==> src/rtl/mem_stage_lsu_pkg.sv <==
// -----------------------------------------------------------------------------
// mem_stage_lsu_pkg
// Shared definitions for the MEM-stage load/store unit:
//   - funct3 access-size encodings for loads (LB..LHU) and stores (SB..SW)
//   - RESULTSRC_LOAD, the resultSrc value that marks a load
//   - FSM state enum
//   - helpers for funct3 legality, byte-enable and store-lane generation
// -----------------------------------------------------------------------------
package mem_stage_lsu_pkg;

    localparam logic [2:0] F3_LB  = 3'b000;
    localparam logic [2:0] F3_LH  = 3'b001;
    localparam logic [2:0] F3_LW  = 3'b010;
    localparam logic [2:0] F3_LBU = 3'b100;
    localparam logic [2:0] F3_LHU = 3'b101;
    localparam logic [2:0] F3_SB  = 3'b000;
    localparam logic [2:0] F3_SH  = 3'b001;
    localparam logic [2:0] F3_SW  = 3'b010;

    localparam logic [1:0] RESULTSRC_LOAD = 2'b01;

    typedef enum logic [1:0] {
        ST_IDLE = 2'b00,
        ST_REQ  = 2'b01,
        ST_DONE = 2'b10
    } lsu_state_e;

    // 011, 110 and 111 encode no access size and never reach the bus.
    function automatic logic f3_is_legal(input logic [2:0] f3);
        logic ok;
        case (f3)
            3'b011:  ok = 1'b0;
            3'b110:  ok = 1'b0;
            3'b111:  ok = 1'b0;
            default: ok = 1'b1;
        endcase
        return ok;
    endfunction

    // Byte enables from access size (funct3[1:0]) and low address bits.
    function automatic logic [3:0] lane_enables(input logic [2:0] f3, input logic [1:0] addr_lo);
        logic [3:0] be;
        case (f3[1:0])
            2'b00:   be = 4'b0001 << addr_lo;
            2'b01:   be = addr_lo[1] ? 4'b1100 : 4'b0011;
            default: be = 4'b1111;
        endcase
        return be;
    endfunction

    // Replicate low-aligned store data across every lane it could occupy.
    function automatic logic [31:0] store_lanes(input logic [2:0] f3, input logic [31:0] data);
        logic [31:0] w;
        case (f3[1:0])
            2'b00:   w = {4{data[7:0]}};
            2'b01:   w = {2{data[15:0]}};
            default: w = data;
        endcase
        return w;
    endfunction

endpackage

==> src/rtl/mem_stage_lsu_load_extend.sv <==
// -----------------------------------------------------------------------------
// load_extend
// Combinational lane select and sign/zero extension of a bus read word.
// Ports:
//   i_funct3  [2:0]  load type (LB/LH/LW/LBU/LHU)
//   i_addr_lo [1:0]  low byte-address bits of the load
//   i_rdata   [31:0] raw word from the bus
//   o_data    [31:0] extended load result (0 for non-load encodings)
// -----------------------------------------------------------------------------
module load_extend
    import mem_stage_lsu_pkg::*;
(
    input  logic [2:0]  i_funct3,
    input  logic [1:0]  i_addr_lo,
    input  logic [31:0] i_rdata,
    output logic [31:0] o_data
);

    logic [7:0]  w_byte;
    logic [15:0] w_half;

    // Pick the addressed byte/halfword, then extend according to funct3.
    always_comb begin
        w_byte = i_rdata[{i_addr_lo, 3'b000} +: 8];
        w_half = i_addr_lo[1] ? i_rdata[31:16] : i_rdata[15:0];
        case (i_funct3)
            F3_LB:   o_data = {{24{w_byte[7]}}, w_byte};
            F3_LH:   o_data = {{16{w_half[15]}}, w_half};
            F3_LW:   o_data = i_rdata;
            F3_LBU:  o_data = {24'h000000, w_byte};
            F3_LHU:  o_data = {16'h0000, w_half};
            default: o_data = 32'h0000_0000;
        endcase
    end

endmodule

==> src/rtl/mem_stage_lsu.sv <==
// -----------------------------------------------------------------------------
// mem_stage_lsu
// MEM-stage load/store unit: turns a load/store in the MEM stage into one
// data-bus transaction, stalling the pipeline until it completes.
// FSM: IDLE -> REQ (bus_req high until bus_ack) -> DONE (stall released) -> IDLE.
// Illegal accesses go IDLE -> DONE without touching the bus.
// Option: define LSU_MISALIGN_TRAP_EN to treat misaligned halfword/word
// accesses as illegal and flag misaligned_MEM during their DONE cycle.
// Ports:
//   clk, rst_n                     clock, synchronous active-low reset
//   valid_MEM, memWrite_MEM,
//   resultSrc_MEM, funct3_MEM,
//   ALUResult_MEM, storeOut_MEM    instruction presented by the MEM stage
//   bus_req/we/addr/wdata/be       registered data-bus request
//   bus_ack, bus_rdata             bus completion and read data
//   stall_MEM                      holds EX/MEM and earlier stages
//   readData_MEM                   registered extended load result
//   misaligned_MEM                 misaligned-access flag (DONE cycle only)
// -----------------------------------------------------------------------------
module mem_stage_lsu
    import mem_stage_lsu_pkg::*;
(
    input  logic        clk,
    input  logic        rst_n,
    input  logic        valid_MEM,
    input  logic        memWrite_MEM,
    input  logic [1:0]  resultSrc_MEM,
    input  logic [2:0]  funct3_MEM,
    input  logic [31:0] ALUResult_MEM,
    input  logic [31:0] storeOut_MEM,
    output logic        bus_req,
    output logic        bus_we,
    output logic [31:0] bus_addr,
    output logic [31:0] bus_wdata,
    output logic [3:0]  bus_be,
    input  logic        bus_ack,
    input  logic [31:0] bus_rdata,
    output logic        stall_MEM,
    output logic [31:0] readData_MEM,
    output logic        misaligned_MEM
);

    lsu_state_e  r_state;
    lsu_state_e  w_next_state;

    logic        w_access;
    logic        w_misal;
    logic        w_legal;
    logic        w_start_bus;
    logic        w_start_illegal;
    logic        w_capture;
    logic [31:0] w_load_data;

    logic        r_bus_req;
    logic        r_bus_we;
    logic [31:0] r_bus_addr;
    logic [31:0] r_bus_wdata;
    logic [3:0]  r_bus_be;
    logic [1:0]  r_addr_lo;
    logic [2:0]  r_funct3;
    logic        r_is_load;
    logic [31:0] r_read_data;
    logic        r_misaligned;

    // memWrite wins over a load encoding in resultSrc.
    assign w_access = valid_MEM & (memWrite_MEM | (resultSrc_MEM == RESULTSRC_LOAD));

    // Misalignment detection; only meaningful for legal funct3 encodings.
    always_comb begin
`ifdef LSU_MISALIGN_TRAP_EN
        case (funct3_MEM[1:0])
            2'b01:   w_misal = ALUResult_MEM[0];
            2'b10:   w_misal = (ALUResult_MEM[1:0] != 2'b00);
            default: w_misal = 1'b0;
        endcase
        w_misal = w_misal & f3_is_legal(funct3_MEM);
`else
        w_misal = 1'b0;
`endif
        w_legal = f3_is_legal(funct3_MEM) & ~w_misal;
    end

    // State register.
    always_ff @(posedge clk) begin
        if (!rst_n) begin
            r_state <= ST_IDLE;
        end else begin
            r_state <= w_next_state;
        end
    end

    // Next-state logic.
    always_comb begin
        case (r_state)
            ST_IDLE: begin
                if (w_access) begin
                    w_next_state = w_legal ? ST_REQ : ST_DONE;
                end else begin
                    w_next_state = ST_IDLE;
                end
            end
            ST_REQ: begin
                if (bus_ack) begin
                    w_next_state = ST_DONE;
                end else begin
                    w_next_state = ST_REQ;
                end
            end
            ST_DONE: w_next_state = ST_IDLE;
            default: w_next_state = ST_IDLE;
        endcase
    end

    // FSM outputs: stall and datapath strobes.
    always_comb begin
        stall_MEM       = 1'b0;
        w_start_bus     = 1'b0;
        w_start_illegal = 1'b0;
        w_capture       = 1'b0;
        case (r_state)
            ST_IDLE: begin
                stall_MEM       = w_access;
                w_start_bus     = w_access & w_legal;
                w_start_illegal = w_access & ~w_legal;
            end
            ST_REQ: begin
                stall_MEM = 1'b1;
                w_capture = bus_ack & r_is_load;
            end
            ST_DONE: stall_MEM = 1'b0;
            default: stall_MEM = 1'b0;
        endcase
    end

    load_extend u_load_extend (
        .i_funct3  (r_funct3),
        .i_addr_lo (r_addr_lo),
        .i_rdata   (bus_rdata),
        .o_data    (w_load_data)
    );

    // Bus request registers, latched once on entry to REQ so they stay stable.
    always_ff @(posedge clk) begin
        if (!rst_n) begin
            r_bus_req   <= 1'b0;
            r_bus_we    <= 1'b0;
            r_bus_addr  <= 32'h0000_0000;
            r_bus_wdata <= 32'h0000_0000;
            r_bus_be    <= 4'b0000;
            r_addr_lo   <= 2'b00;
            r_funct3    <= 3'b000;
            r_is_load   <= 1'b0;
        end else begin
            r_bus_req <= (w_next_state == ST_REQ);
            if (w_start_bus) begin
                r_bus_we    <= memWrite_MEM;
                r_bus_addr  <= {ALUResult_MEM[31:2], 2'b00};
                r_bus_wdata <= memWrite_MEM ? store_lanes(funct3_MEM, storeOut_MEM) : 32'h0000_0000;
                r_bus_be    <= lane_enables(funct3_MEM, ALUResult_MEM[1:0]);
                r_addr_lo   <= ALUResult_MEM[1:0];
                r_funct3    <= funct3_MEM;
                r_is_load   <= ~memWrite_MEM;
            end else begin
                r_bus_we <= r_bus_we;
            end
        end
    end

    // Load result and misalignment flag; illegal accesses clear the result.
    always_ff @(posedge clk) begin
        if (!rst_n) begin
            r_read_data  <= 32'h0000_0000;
            r_misaligned <= 1'b0;
        end else begin
            if (w_start_illegal) begin
                r_read_data <= 32'h0000_0000;
            end else if (w_capture) begin
                r_read_data <= w_load_data;
            end else begin
                r_read_data <= r_read_data;
            end
            r_misaligned <= w_start_illegal & w_misal;
        end
    end

    assign bus_req        = r_bus_req;
    assign bus_we         = r_bus_we;
    assign bus_addr       = r_bus_addr;
    assign bus_wdata      = r_bus_wdata;
    assign bus_be         = r_bus_be;
    assign readData_MEM   = r_read_data;
    assign misaligned_MEM = r_misaligned;

endmodule

==> config.mk <==
export PLATFORM = asap7
export DESIGN_NAME = mem_stage_lsu
export DESIGN_NICKNAME = d
export VERILOG_FILES = /design/src/rtl/mem_stage_lsu_pkg.sv /design/src/rtl/mem_stage_lsu_load_extend.sv /design/src/rtl/mem_stage_lsu.sv
export SDC_FILE = /design/constraint.sdc
export NUM_CORES = 1
export LEC_CHECK = 0
export ABC_AREA = 0
export BUFFER_PORTS_ARGS = -buffer_cell BUFx4_ASAP7_75t_R
export CAP_MARGIN = 20
export CORE_MARGIN = 1
export CORE_UTILIZATION = 40
export CORNER = TC
export DETAILED_ROUTE_END_ITERATION = 6
export PLACE_DENSITY_LB_ADDON = 0.15
export SYNTH_ARGS = -nofsm -noshare
export SYNTH_HDL_FRONTEND = slang
export SYNTH_HIERARCHICAL = 1
export SYNTH_MINIMUM_KEEP_SIZE = 0
export SYNTH_SLANG_ARGS = --single-unit
==> constraint.sdc <==
# times in ps, capacitances in fF
create_clock -name clk -period 666 [get_ports clk]
set_clock_uncertainty 20 [all_clocks]
set_input_delay 66.6 -clock clk [delete_from_list [all_inputs] [get_ports clk]]
set_output_delay 66.6 -clock clk [all_outputs]
set_load 5 [all_outputs]
# Word level (Yosys, flattened, before mapping)
# Cells that the tools add are included.
# totals
regBits	108
in_bits	106
output_inout_bits	104
word_cells	50
# classes
eq_ne	11
shifts	2
n_mux	15
bitwise_logic	7
n_reduce_logical	5
# ops
operator	n
32-bit case mux with 5 select lines	1
32-bit case mux with 2 select lines	1
32-bit 2-to-1 mux	1
32-bit by 6-bit indexed part select with 8-bit output	1
16-bit 2-to-1 mux	1
3-bit == test, second input constant	4
2-bit by 1-bit == test with 1-bit output, second input constant	4
4-bit case mux with 2 select lines	1
3-bit by 2-bit == test with 1-bit output, second input constant	2
2-bit 2-to-1 mux	3
1-bit bitwise AND	4
2-bit logical NOT	2
1-bit 2-to-1 mux	4
4-bit 2-to-1 mux	1
2-bit case mux with 2 select lines	1
1-bit by 2-bit << shifter with 4-bit output, first input constant	1
3-bit by 1-bit == test with 1-bit output, second input constant	1
3-bit logical NOT	1
3-bit OR reduction	1
1-bit inverter	2
1-bit case mux with 2 select lines	1
2-bit OR reduction	1
1-bit OR	1

# Logic depth before layout (Yosys ltp)
# Gate-level depths: netlist of the first run.
# logic_depth
depth_word	6
depth_mapped	8
mapped_depth_nobuf	6

# By module
# Netlist of the first run, hierarchy kept.
# by_module_without_submodules
module	instances	cells_each	area_per_inst_um2
mem_stage_lsu	1	608	75.000
load_extend	1	99	11.139

# Least setup slack after synthesis of the first run
# Ideal clock, no wire load.
# synth_path
path_type	flip-flop to output port
start	register r_state[0]
end	output port stall_MEM
t_arrival_ps	197.3
setup_slack_ps	382.1
stages_incl_launch_ff	5
path_cell_list	DFFHQNx1 AND3x1 BUFx2 BUFx2 AO22x1
# synth_between
elab_chain_cells	2
word_cells_on_any_way	3
cone_classes	eq/ne: 1; mux: 1; reduce/logical: 1
# synth_rtl
item	line_no	text
start: declaration	mem_stage_lsu.sv:43	lsu_state_e r_state;
start signal: assignment	mem_stage_lsu.sv:88	r_state <= w_next_state;
2-bit by 1-bit == test with 1-bit output or 2-bit logical NOT (tied branches)	mem_stage_lsu.sv:120	case (r_state)
1-bit case mux with 2 select lines *	mem_stage_lsu.sv:120	
end: declaration	mem_stage_lsu.sv:38	output logic stall_MEM,
# Every way passes the cells marked *; elsewhere a longest branch is shown, timed or not.

# Worst setup path after layout of the first run
# layout_path
start	register r_state[0]
end	register r_bus_wdata[29] (netlist: bus_wdata[29])
# layout_between
elab_chain_cells	2
# layout_rtl
item	line_no	text
2-bit logical NOT	mem_stage_lsu.sv:120	
1-bit 2-to-1 mux	mem_stage_lsu.sv:120	
end signal: assignment	mem_stage_lsu.sv:158	r_bus_wdata <= memWrite_MEM ? store_lanes(funct3_MEM, storeOut_MEM) : 32'h0000_0000;
end: declaration	mem_stage_lsu.sv:57	logic [31:0] r_bus_wdata;
# Every way passes these cells.
# A chain may end at the register's enable or synchronous reset.

==> run_summary.xml, run 1 <==
<?xml version="1.0" encoding="UTF-8"?>
<metrics>
  <group name="cells_and_area">
    <metric name="diodes" unit="">0</metric>
    <metric name="area_growth" unit="%">24.7</metric>
    <metric name="num-nets-final" unit="">966</metric>
    <metric name="drive_gt1_share" unit="%">49.5</metric>
    <metric name="finish.cell_count_without_fillers" unit="">973</metric>
  </group>
  <group name="clock_network">
    <metric name="cts-root-to-sink-buffers" unit="">2</metric>
    <metric name="post_cts.resized_instances" unit="">0</metric>
    <metric name="cts_sinks" unit="">107</metric>
    <metric name="worst_skew_pair.late_latency" unit="ps">67</metric>
    <metric name="cts_tree" unit="">done</metric>
    <metric name="cts_setup_buffers" unit="">0</metric>
    <metric name="clkSlewWorstSetupHoldPaths" unit="ps">31</metric>
    <metric name="cts_buffers" unit="">9</metric>
    <metric name="htree_num_levels" unit="">3</metric>
    <metric name="clockRootBuffer" unit="">BUFx4</metric>
    <metric name="post_cts_hold_buffer_count" unit="">0</metric>
  </group>
  <group name="yosys">
    <metric name="synth.avg_cell_area" unit="um^2">0.122</metric>
    <metric name="synth.cell_area" unit="um^2">86.1</metric>
    <metric name="ys_dominant_reg_cell" unit="">DFFHQNx1</metric>
    <metric name="synth_sequential_area_ratio" unit="%">36.2</metric>
    <metric name="asyncSetResetFlopFracSynth" unit="%">0</metric>
    <metric name="post-synth-top-area-fraction" unit="%">36.2</metric>
    <metric name="yosys.cell_types.count" unit="">32</metric>
    <metric name="synth_area_leaders" unit="">DFFHQNx1 36%, OA211x2 12%, AO21x1 7.7%, AND2x2 6.3%, INVx1 5.9%</metric>
    <metric name="synth_common_cells" unit="">116 x INVx1, 107 x DFFHQNx1, 86 x OA211x2</metric>
    <metric name="flip_flop_and_latch_count_after_synthesis" unit="">107</metric>
    <metric name="synth.most_common_cell" unit="">INVx1</metric>
    <metric name="yosys.area.top_type" unit="">DFFHQNx1</metric>
    <metric name="synthCells" unit="">707</metric>
    <metric name="synth-warning-count" unit="">33</metric>
  </group>
  <group name="power">
    <metric name="power-per-cell-area" unit="nW/um^2">4250</metric>
    <metric name="p_leak" unit="nW">109</metric>
    <metric name="worst_ir_drop_vdd" unit="mV">1.67</metric>
  </group>
  <group name="worst_setup_path">
    <metric name="timing.critical_path.required" unit="ps">702</metric>
    <metric name="crit_path_start_kind" unit="">flip-flop</metric>
    <metric name="timing_worst_setup_path_type" unit="">flip-flop to flip-flop</metric>
    <metric name="worst-path-max-fanout" unit="">38</metric>
    <metric name="cp-end-kind" unit="">flip-flop</metric>
    <metric name="worst_ep_arrival_time" unit="ps">468</metric>
  </group>
  <group name="sta">
    <metric name="fmax" unit="MHz">2320</metric>
    <metric name="max_slew_margin" unit="%">18.5</metric>
    <metric name="worstMarginPinSlew" unit="ps">261</metric>
    <metric name="slew_violations" unit="">0</metric>
    <metric name="fin_worst_hold_slack" unit="ps">17.5</metric>
    <metric name="hold_viol_final" unit="">0</metric>
    <metric name="final_cycle_utilization_of_the_critical_path" unit="%">64.8</metric>
    <metric name="finalSetupViolations" unit="">0</metric>
    <metric name="finalWorstPathRequiredPeriod" unit="ps">431</metric>
    <metric name="grt_setup_unrepaired" unit="">false</metric>
    <metric name="setup_tns" unit="ps">0</metric>
  </group>
  <group name="global_route">
    <metric name="grt_max_degree" unit="">100</metric>
    <metric name="grt_util_m4" unit="%">3.81</metric>
    <metric name="grt.m3_usage" unit="%">17.0</metric>
    <metric name="grt_use_total" unit="%">9.37</metric>
    <metric name="global_route.peak_usage_layer" unit="">M2</metric>
    <metric name="global_route.overflow_total" unit="">0</metric>
    <metric name="grt_pass1_vias" unit="">6889</metric>
    <metric name="grt_pass1_wl" unit="mm">3.40</metric>
    <metric name="global_route.usage.m2" unit="%">21.4</metric>
  </group>
  <group name="route">
    <metric name="wl" unit="mm">2.23</metric>
    <metric name="drt_iter0_drc" unit="">204</metric>
    <metric name="vias" unit="">7216</metric>
    <metric name="viasPerCell" unit="">7.42</metric>
    <metric name="detail_route.first_pass.iterations" unit="">4</metric>
    <metric name="drtAntennaViolNets" unit="">0</metric>
    <metric name="drt_drc_violations_left" unit="">0</metric>
    <metric name="route.detailed.wl_per_inst" unit="um">2.29</metric>
  </group>
  <group name="floorplanning">
    <metric name="floorplan.die.height" unit="um">16.7</metric>
    <metric name="floorplan.rows" unit="">54</metric>
    <metric name="design.portCount" unit="">210</metric>
    <metric name="die_area" unit="um^2">278</metric>
    <metric name="fp.coreArea" unit="um^2">213</metric>
    <metric name="start_util" unit="%">40.4</metric>
    <metric name="die_width" unit="um">16.7</metric>
  </group>
  <group name="status">
    <metric name="outcome" unit="">complete, no violations</metric>
  </group>
  <group name="placement">
    <metric name="port_buffers" unit="">206</metric>
    <metric name="dp.final_hpwl" unit="mm">1.60</metric>
    <metric name="gpl.final_weighted_congestion" unit="">0.573</metric>
    <metric name="placed_cells" unit="">957</metric>
  </group>
  <group name="job">
    <metric name="max-cap-violations" unit="">0</metric>
  </group>
  <group name="worst_hold_path">
    <metric name="min-delay-path-class" unit="">input port to flip-flop</metric>
  </group>
</metrics>
## logic make-up (layout without fill, tap and decap cells)
| family | after synthesis | count (layout) | synth area share (%) |
|---|---|---|---|
| simple gates | 170 | 170 | 18.9 |
| compound gates | 243 | 243 | 32.2 |
| buf+inv | 186 | 342 | 12.7 |
| flops | 107 | 107 | 36.2 |
| other cells | 1 | 3 | 0.0508 |
## through the flow
step                util (%)  worst slack [ps]  area, um^2  total power [W]
floorplan                  -               382        86.2         0.000303
global placement        49.2               223         105         0.000336
detailed placement      49.2               213         105         0.000337
CTS                     50.3               237         107         0.000459
global route            50.3               219         107         0.000470
finish                  50.3               235         107         0.000457
## sequential cells by signal, indices dropped and copies added (netlist names)
signal and count:
bus_wdata 32, r_addr_lo 2, r_state 2, bus_be 4, r_is_load 1, bus_addr 30
r_funct3 3, readData_MEM 32, bus_we 1
## path summary, 6_finish.rpt
| kind | start | endpoint | slack, ps | cells after the start |
|---|---|---|---|---|
| hold reg to reg | r_is_load$_SDFFE_PN0P_ | r_is_load$_SDFFE_PN0P_ | 39 | 1 |
| hold / removal | ALUResult_MEM[1] | bus_be[0]$_SDFFE_PN0P_ | 18 | 3 |
| setup reg to reg | r_state[0]$_SDFF_PN0_ | bus_wdata[29]$_SDFFE_PN0P_ | 235 | 4 |
| setup / recovery | r_state[0]$_SDFF_PN0_ | bus_wdata[29]$_SDFFE_PN0P_ | 235 | 4 |
## power by group
part | leakage [nW] | switching (W) | internal [W]
registers | 23.7 | 0.00000286 | 0.000201
logic | 82.6 | 0.0000637 | 0.0000614
clock network | 3.08 | 0.0000659 | 0.0000622
total | 109 | 0.000132 | 0.000324
## layout make-up
type / instances / area (um^2)
Timing Repair Buffer: 209 / 21.3
Clock buffer: 14 / 2.06
Multi-Input combinational cell: 413 / 44.0
Sequential cell: 107 / 31.2
Clock inverter: 2 / 0.437
Tap cell: 108 / 3.15
Inverter: 117 / 5.16
Tie cell: 3 / 0.131
Fill cell: 1162 / 106
## cells in the final DEF, fill, tap and decap left out
cell type     synthesis  routed
AO32x1                6       6
CKINVDCx5p33          0       1
OA31x2               10      10
AOI211x1              2       2
OA21x2               28      28
BUFx24                0       2
NAND2x1              32      32
AND3x1                7       7
OR3x1                 3       3
OR4x1                37      37
OAI21x1               1       1
OA211x2              86      86
NOR2x1                2       2
BUFx2                54       2
BUFx4                 0     215
AO21x2                2       2
INVx6                 0       1
AO22x2                1       1
AO222x2               9       9
BUFx4f                1       1
AND2x4                1       1
OR3x2                 1       1
BUFx3                 6       3
AND2x2               62      62
AO22x1               17      17
NOR2x2                1       1
AO21x1               76      76
AO33x2                1       1
AOI221x1              1       1
INVx4                 1       1
DFFHQNx1            107     107
TIELOx1               1       3
INVx1               116     116
AND5x1               24      24
AOI21x1               3       3
## worst max-delay path, cell delays in order (launching register included)
cell,delay (ps)
DFFHQNx1,71
AND3x1,97
AND3x1,143
BUFx3,56
AO21x1,22
## metal layers
| metal | vias up | wire length [um] |
|---|---|---|
| M7 | - | 0 |
| M6 | 0 | 0 |
| M5 | 0 | 126 |
| M4 | 141 | 250 |
| M3 | 518 | 988 |
| M2 | 3757 | 861 |
| M1 | 2800 | - |
Power figures use the tool's default switching activity.
==> inputs of run 2 (changes only) <==
==> constraint.sdc (replaced) <==
# times in ps, capacitances in fF
create_clock -name clk -period 397 [get_ports clk]
set_clock_uncertainty 20 [all_clocks]
set_input_delay 39.7 -clock clk [delete_from_list [all_inputs] [get_ports clk]]
set_output_delay 39.7 -clock clk [all_outputs]
set_load 5 [all_outputs]
==> run_summary.xml, run 2 (synthesis gave the netlist of run 1 again) <==
<?xml version="1.0" encoding="UTF-8"?>
<metrics>
  <group name="route">
    <metric name="m2_length" unit="um">897</metric>
    <metric name="drtAntennaViolNets" unit="">0</metric>
    <metric name="m4WireLength" unit="um">225</metric>
    <metric name="detail_route.first_pass.iterations" unit="">4</metric>
    <metric name="wl" unit="mm">2.26</metric>
    <metric name="viasPerCell" unit="">7.32</metric>
    <metric name="drt_iter0_drc" unit="">210</metric>
    <metric name="detailroute.wirelength.m3" unit="um">996</metric>
    <metric name="drt_drc_violations_left" unit="">0</metric>
    <metric name="vias" unit="">7274</metric>
    <metric name="route.detailed.wl_per_inst" unit="um">2.28</metric>
  </group>
  <group name="floorplanning">
    <metric name="floorplan.rows" unit="">54</metric>
    <metric name="start_util" unit="%">40.4</metric>
    <metric name="die_area" unit="um^2">278</metric>
    <metric name="floorplan.die.height" unit="um">16.7</metric>
    <metric name="design.portCount" unit="">210</metric>
    <metric name="fp.coreArea" unit="um^2">213</metric>
    <metric name="die_width" unit="um">16.7</metric>
  </group>
  <group name="sta">
    <metric name="fmax" unit="MHz">2740</metric>
    <metric name="max_slew_margin" unit="%">61.5</metric>
    <metric name="worstMarginPinSlew" unit="ps">123</metric>
    <metric name="final_cycle_utilization_of_the_critical_path" unit="%">92.1</metric>
    <metric name="slew_violations" unit="">0</metric>
    <metric name="finalWorstPathRequiredPeriod" unit="ps">366</metric>
    <metric name="hold_viol_final" unit="">0</metric>
    <metric name="fin_worst_hold_slack" unit="ps">6.86</metric>
    <metric name="setup_tns" unit="ps">0</metric>
    <metric name="grt_setup_unrepaired" unit="">false</metric>
    <metric name="finalSetupViolations" unit="">0</metric>
  </group>
  <group name="worst_setup_path">
    <metric name="critical-path-slowest-cell" unit="">AO22x2</metric>
    <metric name="crit_top_cell" unit="">INVx1</metric>
    <metric name="reg2reg_setup_slack" unit="ps">31</metric>
    <metric name="delay_of_the_slowest_critical_path_stage" unit="ps">62</metric>
    <metric name="ff2ff_path_depth" unit="">6</metric>
    <metric name="worst_ep_arrival_time" unit="ps">412</metric>
    <metric name="worst-path-max-fanout" unit="">25</metric>
    <metric name="timing.critical_path.required" unit="ps">443</metric>
    <metric name="cp-end-kind" unit="">flip-flop</metric>
    <metric name="crit_path_start_kind" unit="">flip-flop</metric>
    <metric name="timing.critical_path.max_delay_family" unit="">compound AO/OA/AOI/OAI gates</metric>
    <metric name="worst_r2r_endpoint" unit="">readData_MEM[8]$_SDFFE_PP0P_</metric>
    <metric name="worst-path-stages" unit="">6</metric>
    <metric name="timing.critical_path.buf_inv" unit="">2</metric>
    <metric name="timing_worst_setup_path_type" unit="">flip-flop to flip-flop</metric>
    <metric name="path_cells" unit="">INVx1 &gt; INVx1 &gt; AO21x2 &gt; AO22x2 &gt; AO222x2 &gt; OA211x2</metric>
    <metric name="r2r_start" unit="">r_addr_lo[1]$_SDFFE_PN0P_</metric>
  </group>
  <group name="cells_and_area">
    <metric name="mostFrequentLayoutCells" unit="">215 x BUFx4, 116 x INVx1, 107 x DFFHQNx1, 86 x OA211x2, 76 x AO21x1</metric>
    <metric name="num-nets-final" unit="">987</metric>
    <metric name="diodes" unit="">0</metric>
    <metric name="final_common_cell" unit="">BUFx4</metric>
    <metric name="multi_input_comb_area" unit="um^2">44.0</metric>
    <metric name="seq_area" unit="um^2">31.2</metric>
    <metric name="area_growth" unit="%">26.5</metric>
    <metric name="drive_gt1_share" unit="%">50.7</metric>
    <metric name="n_fill_cell" unit="">1124</metric>
  </group>
  <group name="clock_network">
    <metric name="cts-root-to-sink-buffers" unit="">2</metric>
    <metric name="worst_skew_pair.late_latency" unit="ps">66</metric>
    <metric name="clockRootBuffer" unit="">BUFx4</metric>
    <metric name="htree_num_levels" unit="">3</metric>
    <metric name="post_cts.resized_instances" unit="">0</metric>
    <metric name="cts_buffers" unit="">9</metric>
    <metric name="cts_tree" unit="">done</metric>
    <metric name="cts_sinks" unit="">107</metric>
    <metric name="cts_setup_buffers" unit="">0</metric>
    <metric name="clkSlewWorstSetupHoldPaths" unit="ps">31</metric>
  </group>
  <group name="global_route">
    <metric name="global_route.overflow_total" unit="">0</metric>
    <metric name="grt_pass1_vias" unit="">6967</metric>
    <metric name="grt_pass1_wl" unit="mm">3.49</metric>
    <metric name="grt_use_total" unit="%">9.59</metric>
    <metric name="grt_max_degree" unit="">62</metric>
  </group>
  <group name="worst_hold_path">
    <metric name="holdPathStages" unit="">3</metric>
    <metric name="min-delay-path-class" unit="">input port to flip-flop</metric>
    <metric name="worst_min_delay_path_startpoint" unit="">ALUResult_MEM[16]</metric>
    <metric name="min_delay_worst_endpoint" unit="">bus_addr[16]$_SDFFE_PN0P_</metric>
  </group>
  <group name="placement">
    <metric name="gpl.final_weighted_congestion" unit="">0.581</metric>
    <metric name="dp.final_hpwl" unit="mm">1.65</metric>
    <metric name="port_buffers" unit="">206</metric>
  </group>
  <group name="power">
    <metric name="worst_ir_drop_vdd" unit="mV">2.54</metric>
    <metric name="p_leak" unit="nW">112</metric>
    <metric name="power-per-cell-area" unit="nW/um^2">6990</metric>
  </group>
  <group name="status">
    <metric name="outcome" unit="">complete, no violations</metric>
  </group>
  <group name="job">
    <metric name="max-cap-violations" unit="">0</metric>
  </group>
</metrics>
## run 2: changes by cell type in the layout (fill, tap and decap cells not counted)
cell / delta
BUFx10: +2
BUFx2: +11
BUFx24: -1
BUFx3: +6
BUFx6f: +4
CKINVDCx5p33: -1
INVx5: +1
INVx6: -1
## run 2: per-layer routing
layer	vias to the layer above	global-route usage, %	part of all wire, %
M6	0	0	0
M4	148	3.74	9.9
M3	467	17.8	44
M2	3817	21.5	40
M1	2842	-	-
M7	-	0	0
M5	0	4.18	6.4
## run 2: layout make-up
cell class                 instances  area share, %
timing repair buffer             230           21.3
multi-input combinational        413           40.4
inverter                         117           4.74
sequential                       107           28.6
tap                              108           2.89
clock buffer                      15           1.86
clock inverter                     1         0.0937
tie                                3          0.120
## run 2: power by group
part / switching, W / internal [W]
Clock: 0.000107 / 0.0000982
Sequential: 0.00000476 / 0.000337
Combinational: 0.000107 / 0.000106
Total: 0.000219 / 0.000542
## run 2: how the worst max path moves through the flow
stage	start	to	slack [ps]
after floorplan	r_addr_lo[1]$_SDFFE_PN0P_	readData_MEM[18]$_SDFFE_PP0P_	113
after global placement	r_addr_lo[1]$_SDFFE_PN0P_	readData_MEM[13]$_SDFFE_PP0P_	43
after detailed placement	r_addr_lo[1]$_SDFFE_PN0P_	readData_MEM[8]$_SDFFE_PP0P_	35
after CTS	r_addr_lo[1]$_SDFFE_PN0P_	readData_MEM[8]$_SDFFE_PP0P_	33
after global routing	r_addr_lo[1]$_SDFFE_PN0P_	readData_MEM[13]$_SDFFE_PP0P_	20
final	r_addr_lo[1]$_SDFFE_PN0P_	readData_MEM[8]$_SDFFE_PP0P_	31
## run 2: per-stage QoR
step	cell area [um^2]	utilization [%]	power, W	std cells	setup slack (ps)
after floorplan	86.2	-	0.000509	709	113
after global placement	106	49.7	0.000566	967	43.1
after detailed placement	106	49.7	0.000567	967	35.3
after CTS	109	51.1	0.000764	994	33.0
after global routing	109	51.1	0.000782	994	19.5
final	109	51.1	0.000761	994	31.4
## run 2: worst register-to-register path, stage by stage (launching register included)
cell      delay (ps)
DFFHQNx1          52
INVx1             39
INVx1             49
AO21x2            55
AO22x2            63
AO222x2           56
OA211x2           32
## run 2: timing repair
action,4_1_cts,5_1_grt
hold buffers,11,0
endpoints found under the hold margin,10,0
setup endpoints to repair,0,0
==> inputs of run 3 (changes only) <==
--- a/config.mk
+++ b/config.mk
@@ -8,7 +8,7 @@
 export ABC_AREA = 0
 export BUFFER_PORTS_ARGS = -buffer_cell BUFx4_ASAP7_75t_R
 export CAP_MARGIN = 20
-export CORE_MARGIN = 1
+export CORE_MARGIN = 2
 export CORE_UTILIZATION = 40
 export CORNER = TC
 export DETAILED_ROUTE_END_ITERATION = 6
==> constraint.sdc (replaced) <==
# times in ps, capacitances in fF
create_clock -name clk -period 397 [get_ports clk]
set_clock_uncertainty 20 [all_clocks]
set_input_delay 39.7 -clock clk [delete_from_list [all_inputs] [get_ports clk]]
set_output_delay 39.7 -clock clk [all_outputs]
set_load 2 [all_outputs]
==> run_summary.xml, run 3 (synthesis gave the netlist of run 1 again) <==
<?xml version="1.0" encoding="UTF-8"?>
<metrics>
  <group name="cells_and_area">
    <metric name="postLayoutCellArea" unit="um^2">110</metric>
    <metric name="diodes" unit="">0</metric>
    <metric name="drive_gt1_share" unit="%">50.9</metric>
    <metric name="final_common_cell" unit="">BUFx4</metric>
    <metric name="fin_util" unit="%">52.5</metric>
    <metric name="num-nets-final" unit="">991</metric>
    <metric name="n_fill_cell" unit="">1121</metric>
    <metric name="mostFrequentLayoutCells" unit="">215 x BUFx4, 116 x INVx1, 107 x DFFHQNx1, 86 x OA211x2, 76 x AO21x1</metric>
    <metric name="area_growth" unit="%">27.3</metric>
  </group>
  <group name="worst_setup_path">
    <metric name="reg2reg_setup_slack" unit="ps">57</metric>
    <metric name="crit_path_start_kind" unit="">flip-flop</metric>
    <metric name="worst_ep_arrival_time" unit="ps">385</metric>
    <metric name="cp-end-kind" unit="">flip-flop</metric>
    <metric name="worst-path-max-fanout" unit="">25</metric>
    <metric name="critical-path-slowest-cell" unit="">AO22x2</metric>
    <metric name="timing.critical_path.required" unit="ps">442</metric>
    <metric name="crit_top_cell" unit="">INVx1</metric>
    <metric name="delay_of_the_slowest_critical_path_stage" unit="ps">57</metric>
    <metric name="timing_worst_setup_path_type" unit="">flip-flop to flip-flop</metric>
    <metric name="path_cells" unit="">INVx1 &gt; INVx1 &gt; BUFx3 &gt; AO21x1 &gt; AO22x2 &gt; AO222x2 &gt; OA211x2</metric>
    <metric name="ff2ff_path_depth" unit="">7</metric>
  </group>
  <group name="global_route">
    <metric name="grt_pass1_wl" unit="mm">3.69</metric>
    <metric name="grt.m3_usage" unit="%">14.9</metric>
    <metric name="global_route.overflow_total" unit="">0</metric>
    <metric name="grt_use_total" unit="%">8.25</metric>
    <metric name="grt_pass1_vias" unit="">6812</metric>
    <metric name="global_route.peak_usage_layer" unit="">M2</metric>
    <metric name="grt_max_degree" unit="">65</metric>
    <metric name="grt_util_m4" unit="%">4.83</metric>
    <metric name="global_route.usage.m2" unit="%">17.6</metric>
  </group>
  <group name="floorplanning">
    <metric name="floorplan.die.height" unit="um">18.7</metric>
    <metric name="fp.coreArea" unit="um^2">209</metric>
    <metric name="floorplan.rows" unit="">53</metric>
    <metric name="design.portCount" unit="">210</metric>
    <metric name="die_width" unit="um">18.7</metric>
    <metric name="start_util" unit="%">41.3</metric>
    <metric name="die_area" unit="um^2">349</metric>
  </group>
  <group name="sta">
    <metric name="final_cycle_utilization_of_the_critical_path" unit="%">85.6</metric>
    <metric name="worstMarginPinSlew" unit="ps">129</metric>
    <metric name="slew_violations" unit="">0</metric>
    <metric name="fmax" unit="MHz">2940</metric>
    <metric name="setup_tns" unit="ps">0</metric>
    <metric name="hold_viol_final" unit="">0</metric>
    <metric name="finalSetupViolations" unit="">0</metric>
    <metric name="finalWorstPathRequiredPeriod" unit="ps">340</metric>
    <metric name="fin_worst_hold_slack" unit="ps">4.54</metric>
    <metric name="max_slew_margin" unit="%">59.7</metric>
    <metric name="grt_setup_unrepaired" unit="">false</metric>
  </group>
  <group name="placement">
    <metric name="place_area" unit="um^2">106</metric>
    <metric name="dp.final_hpwl" unit="mm">1.86</metric>
    <metric name="port_buffers" unit="">206</metric>
    <metric name="gpl.final_weighted_congestion" unit="">0.595</metric>
  </group>
  <group name="clock_network">
    <metric name="clockRootBuffer" unit="">BUFx4</metric>
    <metric name="cts_sinks" unit="">107</metric>
    <metric name="clkSlewWorstSetupHoldPaths" unit="ps">35</metric>
    <metric name="cts_buffers" unit="">9</metric>
    <metric name="post_cts.resized_instances" unit="">0</metric>
    <metric name="cts_setup_buffers" unit="">0</metric>
    <metric name="htree_num_levels" unit="">3</metric>
    <metric name="worst_skew_pair.late_latency" unit="ps">68</metric>
    <metric name="cts_tree" unit="">done</metric>
    <metric name="cts-root-to-sink-buffers" unit="">2</metric>
    <metric name="post_cts_hold_buffer_count" unit="">11</metric>
  </group>
  <group name="route">
    <metric name="drt_iter0_drc" unit="">230</metric>
    <metric name="drt_drc_violations_left" unit="">0</metric>
    <metric name="wl" unit="mm">2.45</metric>
    <metric name="viasPerCell" unit="">7.30</metric>
    <metric name="route.detailed.wl_per_inst" unit="um">2.46</metric>
    <metric name="vias" unit="">7275</metric>
    <metric name="detail_route.first_pass.iterations" unit="">4</metric>
    <metric name="drtAntennaViolNets" unit="">0</metric>
  </group>
  <group name="power">
    <metric name="report.power.total" unit="W">0.000770</metric>
    <metric name="worst_ir_drop_vdd" unit="mV">2.44</metric>
    <metric name="p_leak" unit="nW">112</metric>
    <metric name="power-per-cell-area" unit="nW/um^2">7020</metric>
  </group>
  <group name="status">
    <metric name="outcome" unit="">complete, no violations</metric>
  </group>
  <group name="worst_hold_path">
    <metric name="holdPathStages" unit="">3</metric>
    <metric name="min-delay-path-class" unit="">input port to flip-flop</metric>
  </group>
  <group name="job">
    <metric name="max-cap-violations" unit="">0</metric>
  </group>
</metrics>
## run 3: changes by cell type in the layout (fill, tap and decap cells not counted), sizes merged
cell     delta
CKINVDC     +1
BUF         +1
INV         +2
## run 3: power by group
group | switching, W | internal (W)
sequential | 0.00000473 | 0.000337
clock | 0.000120 | 0.000110
combinational | 0.0000923 | 0.000107
## run 3: critical path: cells and delay by family, from the launching register on
| family | cells | cell delay (ps) |
|---|---|---|
| AO/OA/AOI/OAI | 4 | 170 |
| buffers and inverters | 3 | 91 |
| flip-flops | 1 | 53 |
## run 3: layer usage
| layer | part of all wire (%) | up-vias | wire length, um |
|---|---|---|---|
| M1 | - | 2850 | - |
| M2 | 37 | 3790 | 896 |
| M3 | 44 | 494 | 1070 |
| M4 | 13 | 141 | 325 |
| M5 | 6.3 | 0 | 154 |
| M6 | 0 | 0 | 0 |
| M7 | 0 | - | 0 |
## run 3: area by class of cell
type	count	area, um^2	area share [%]
multi-input cells	413	44.0	40.1
flip-flops and latches	107	31.2	28.5
repair buffers	234	23.4	21.3
inverters	117	5.16	4.71
well taps	106	3.09	2.82
clock buffers	12	2.00	1.82
clock inverters	4	0.656	0.598
tie cells	3	0.131	0.120
## run 3: metrics by stage
stage	setup slack (ps)	cells
3_3_place_gp	70.7	963
6_report	57.3	996
4_1_cts	54.3	990
2_1_floorplan	113	709
3_5_place_dp	66.4	963
5_1_grt	48.7	996
## run 3: final timing paths
check,from,to
hold reg to reg,r_funct3[1]$_SDFFE_PN0P_,r_funct3[1]$_SDFFE_PN0P_
setup / recovery,r_addr_lo[1]$_SDFFE_PN0P_,readData_MEM[8]$_SDFFE_PP0P_
setup reg to reg,r_addr_lo[1]$_SDFFE_PN0P_,readData_MEM[8]$_SDFFE_PP0P_
hold / removal,ALUResult_MEM[16],bus_addr[16]$_SDFFE_PN0P_
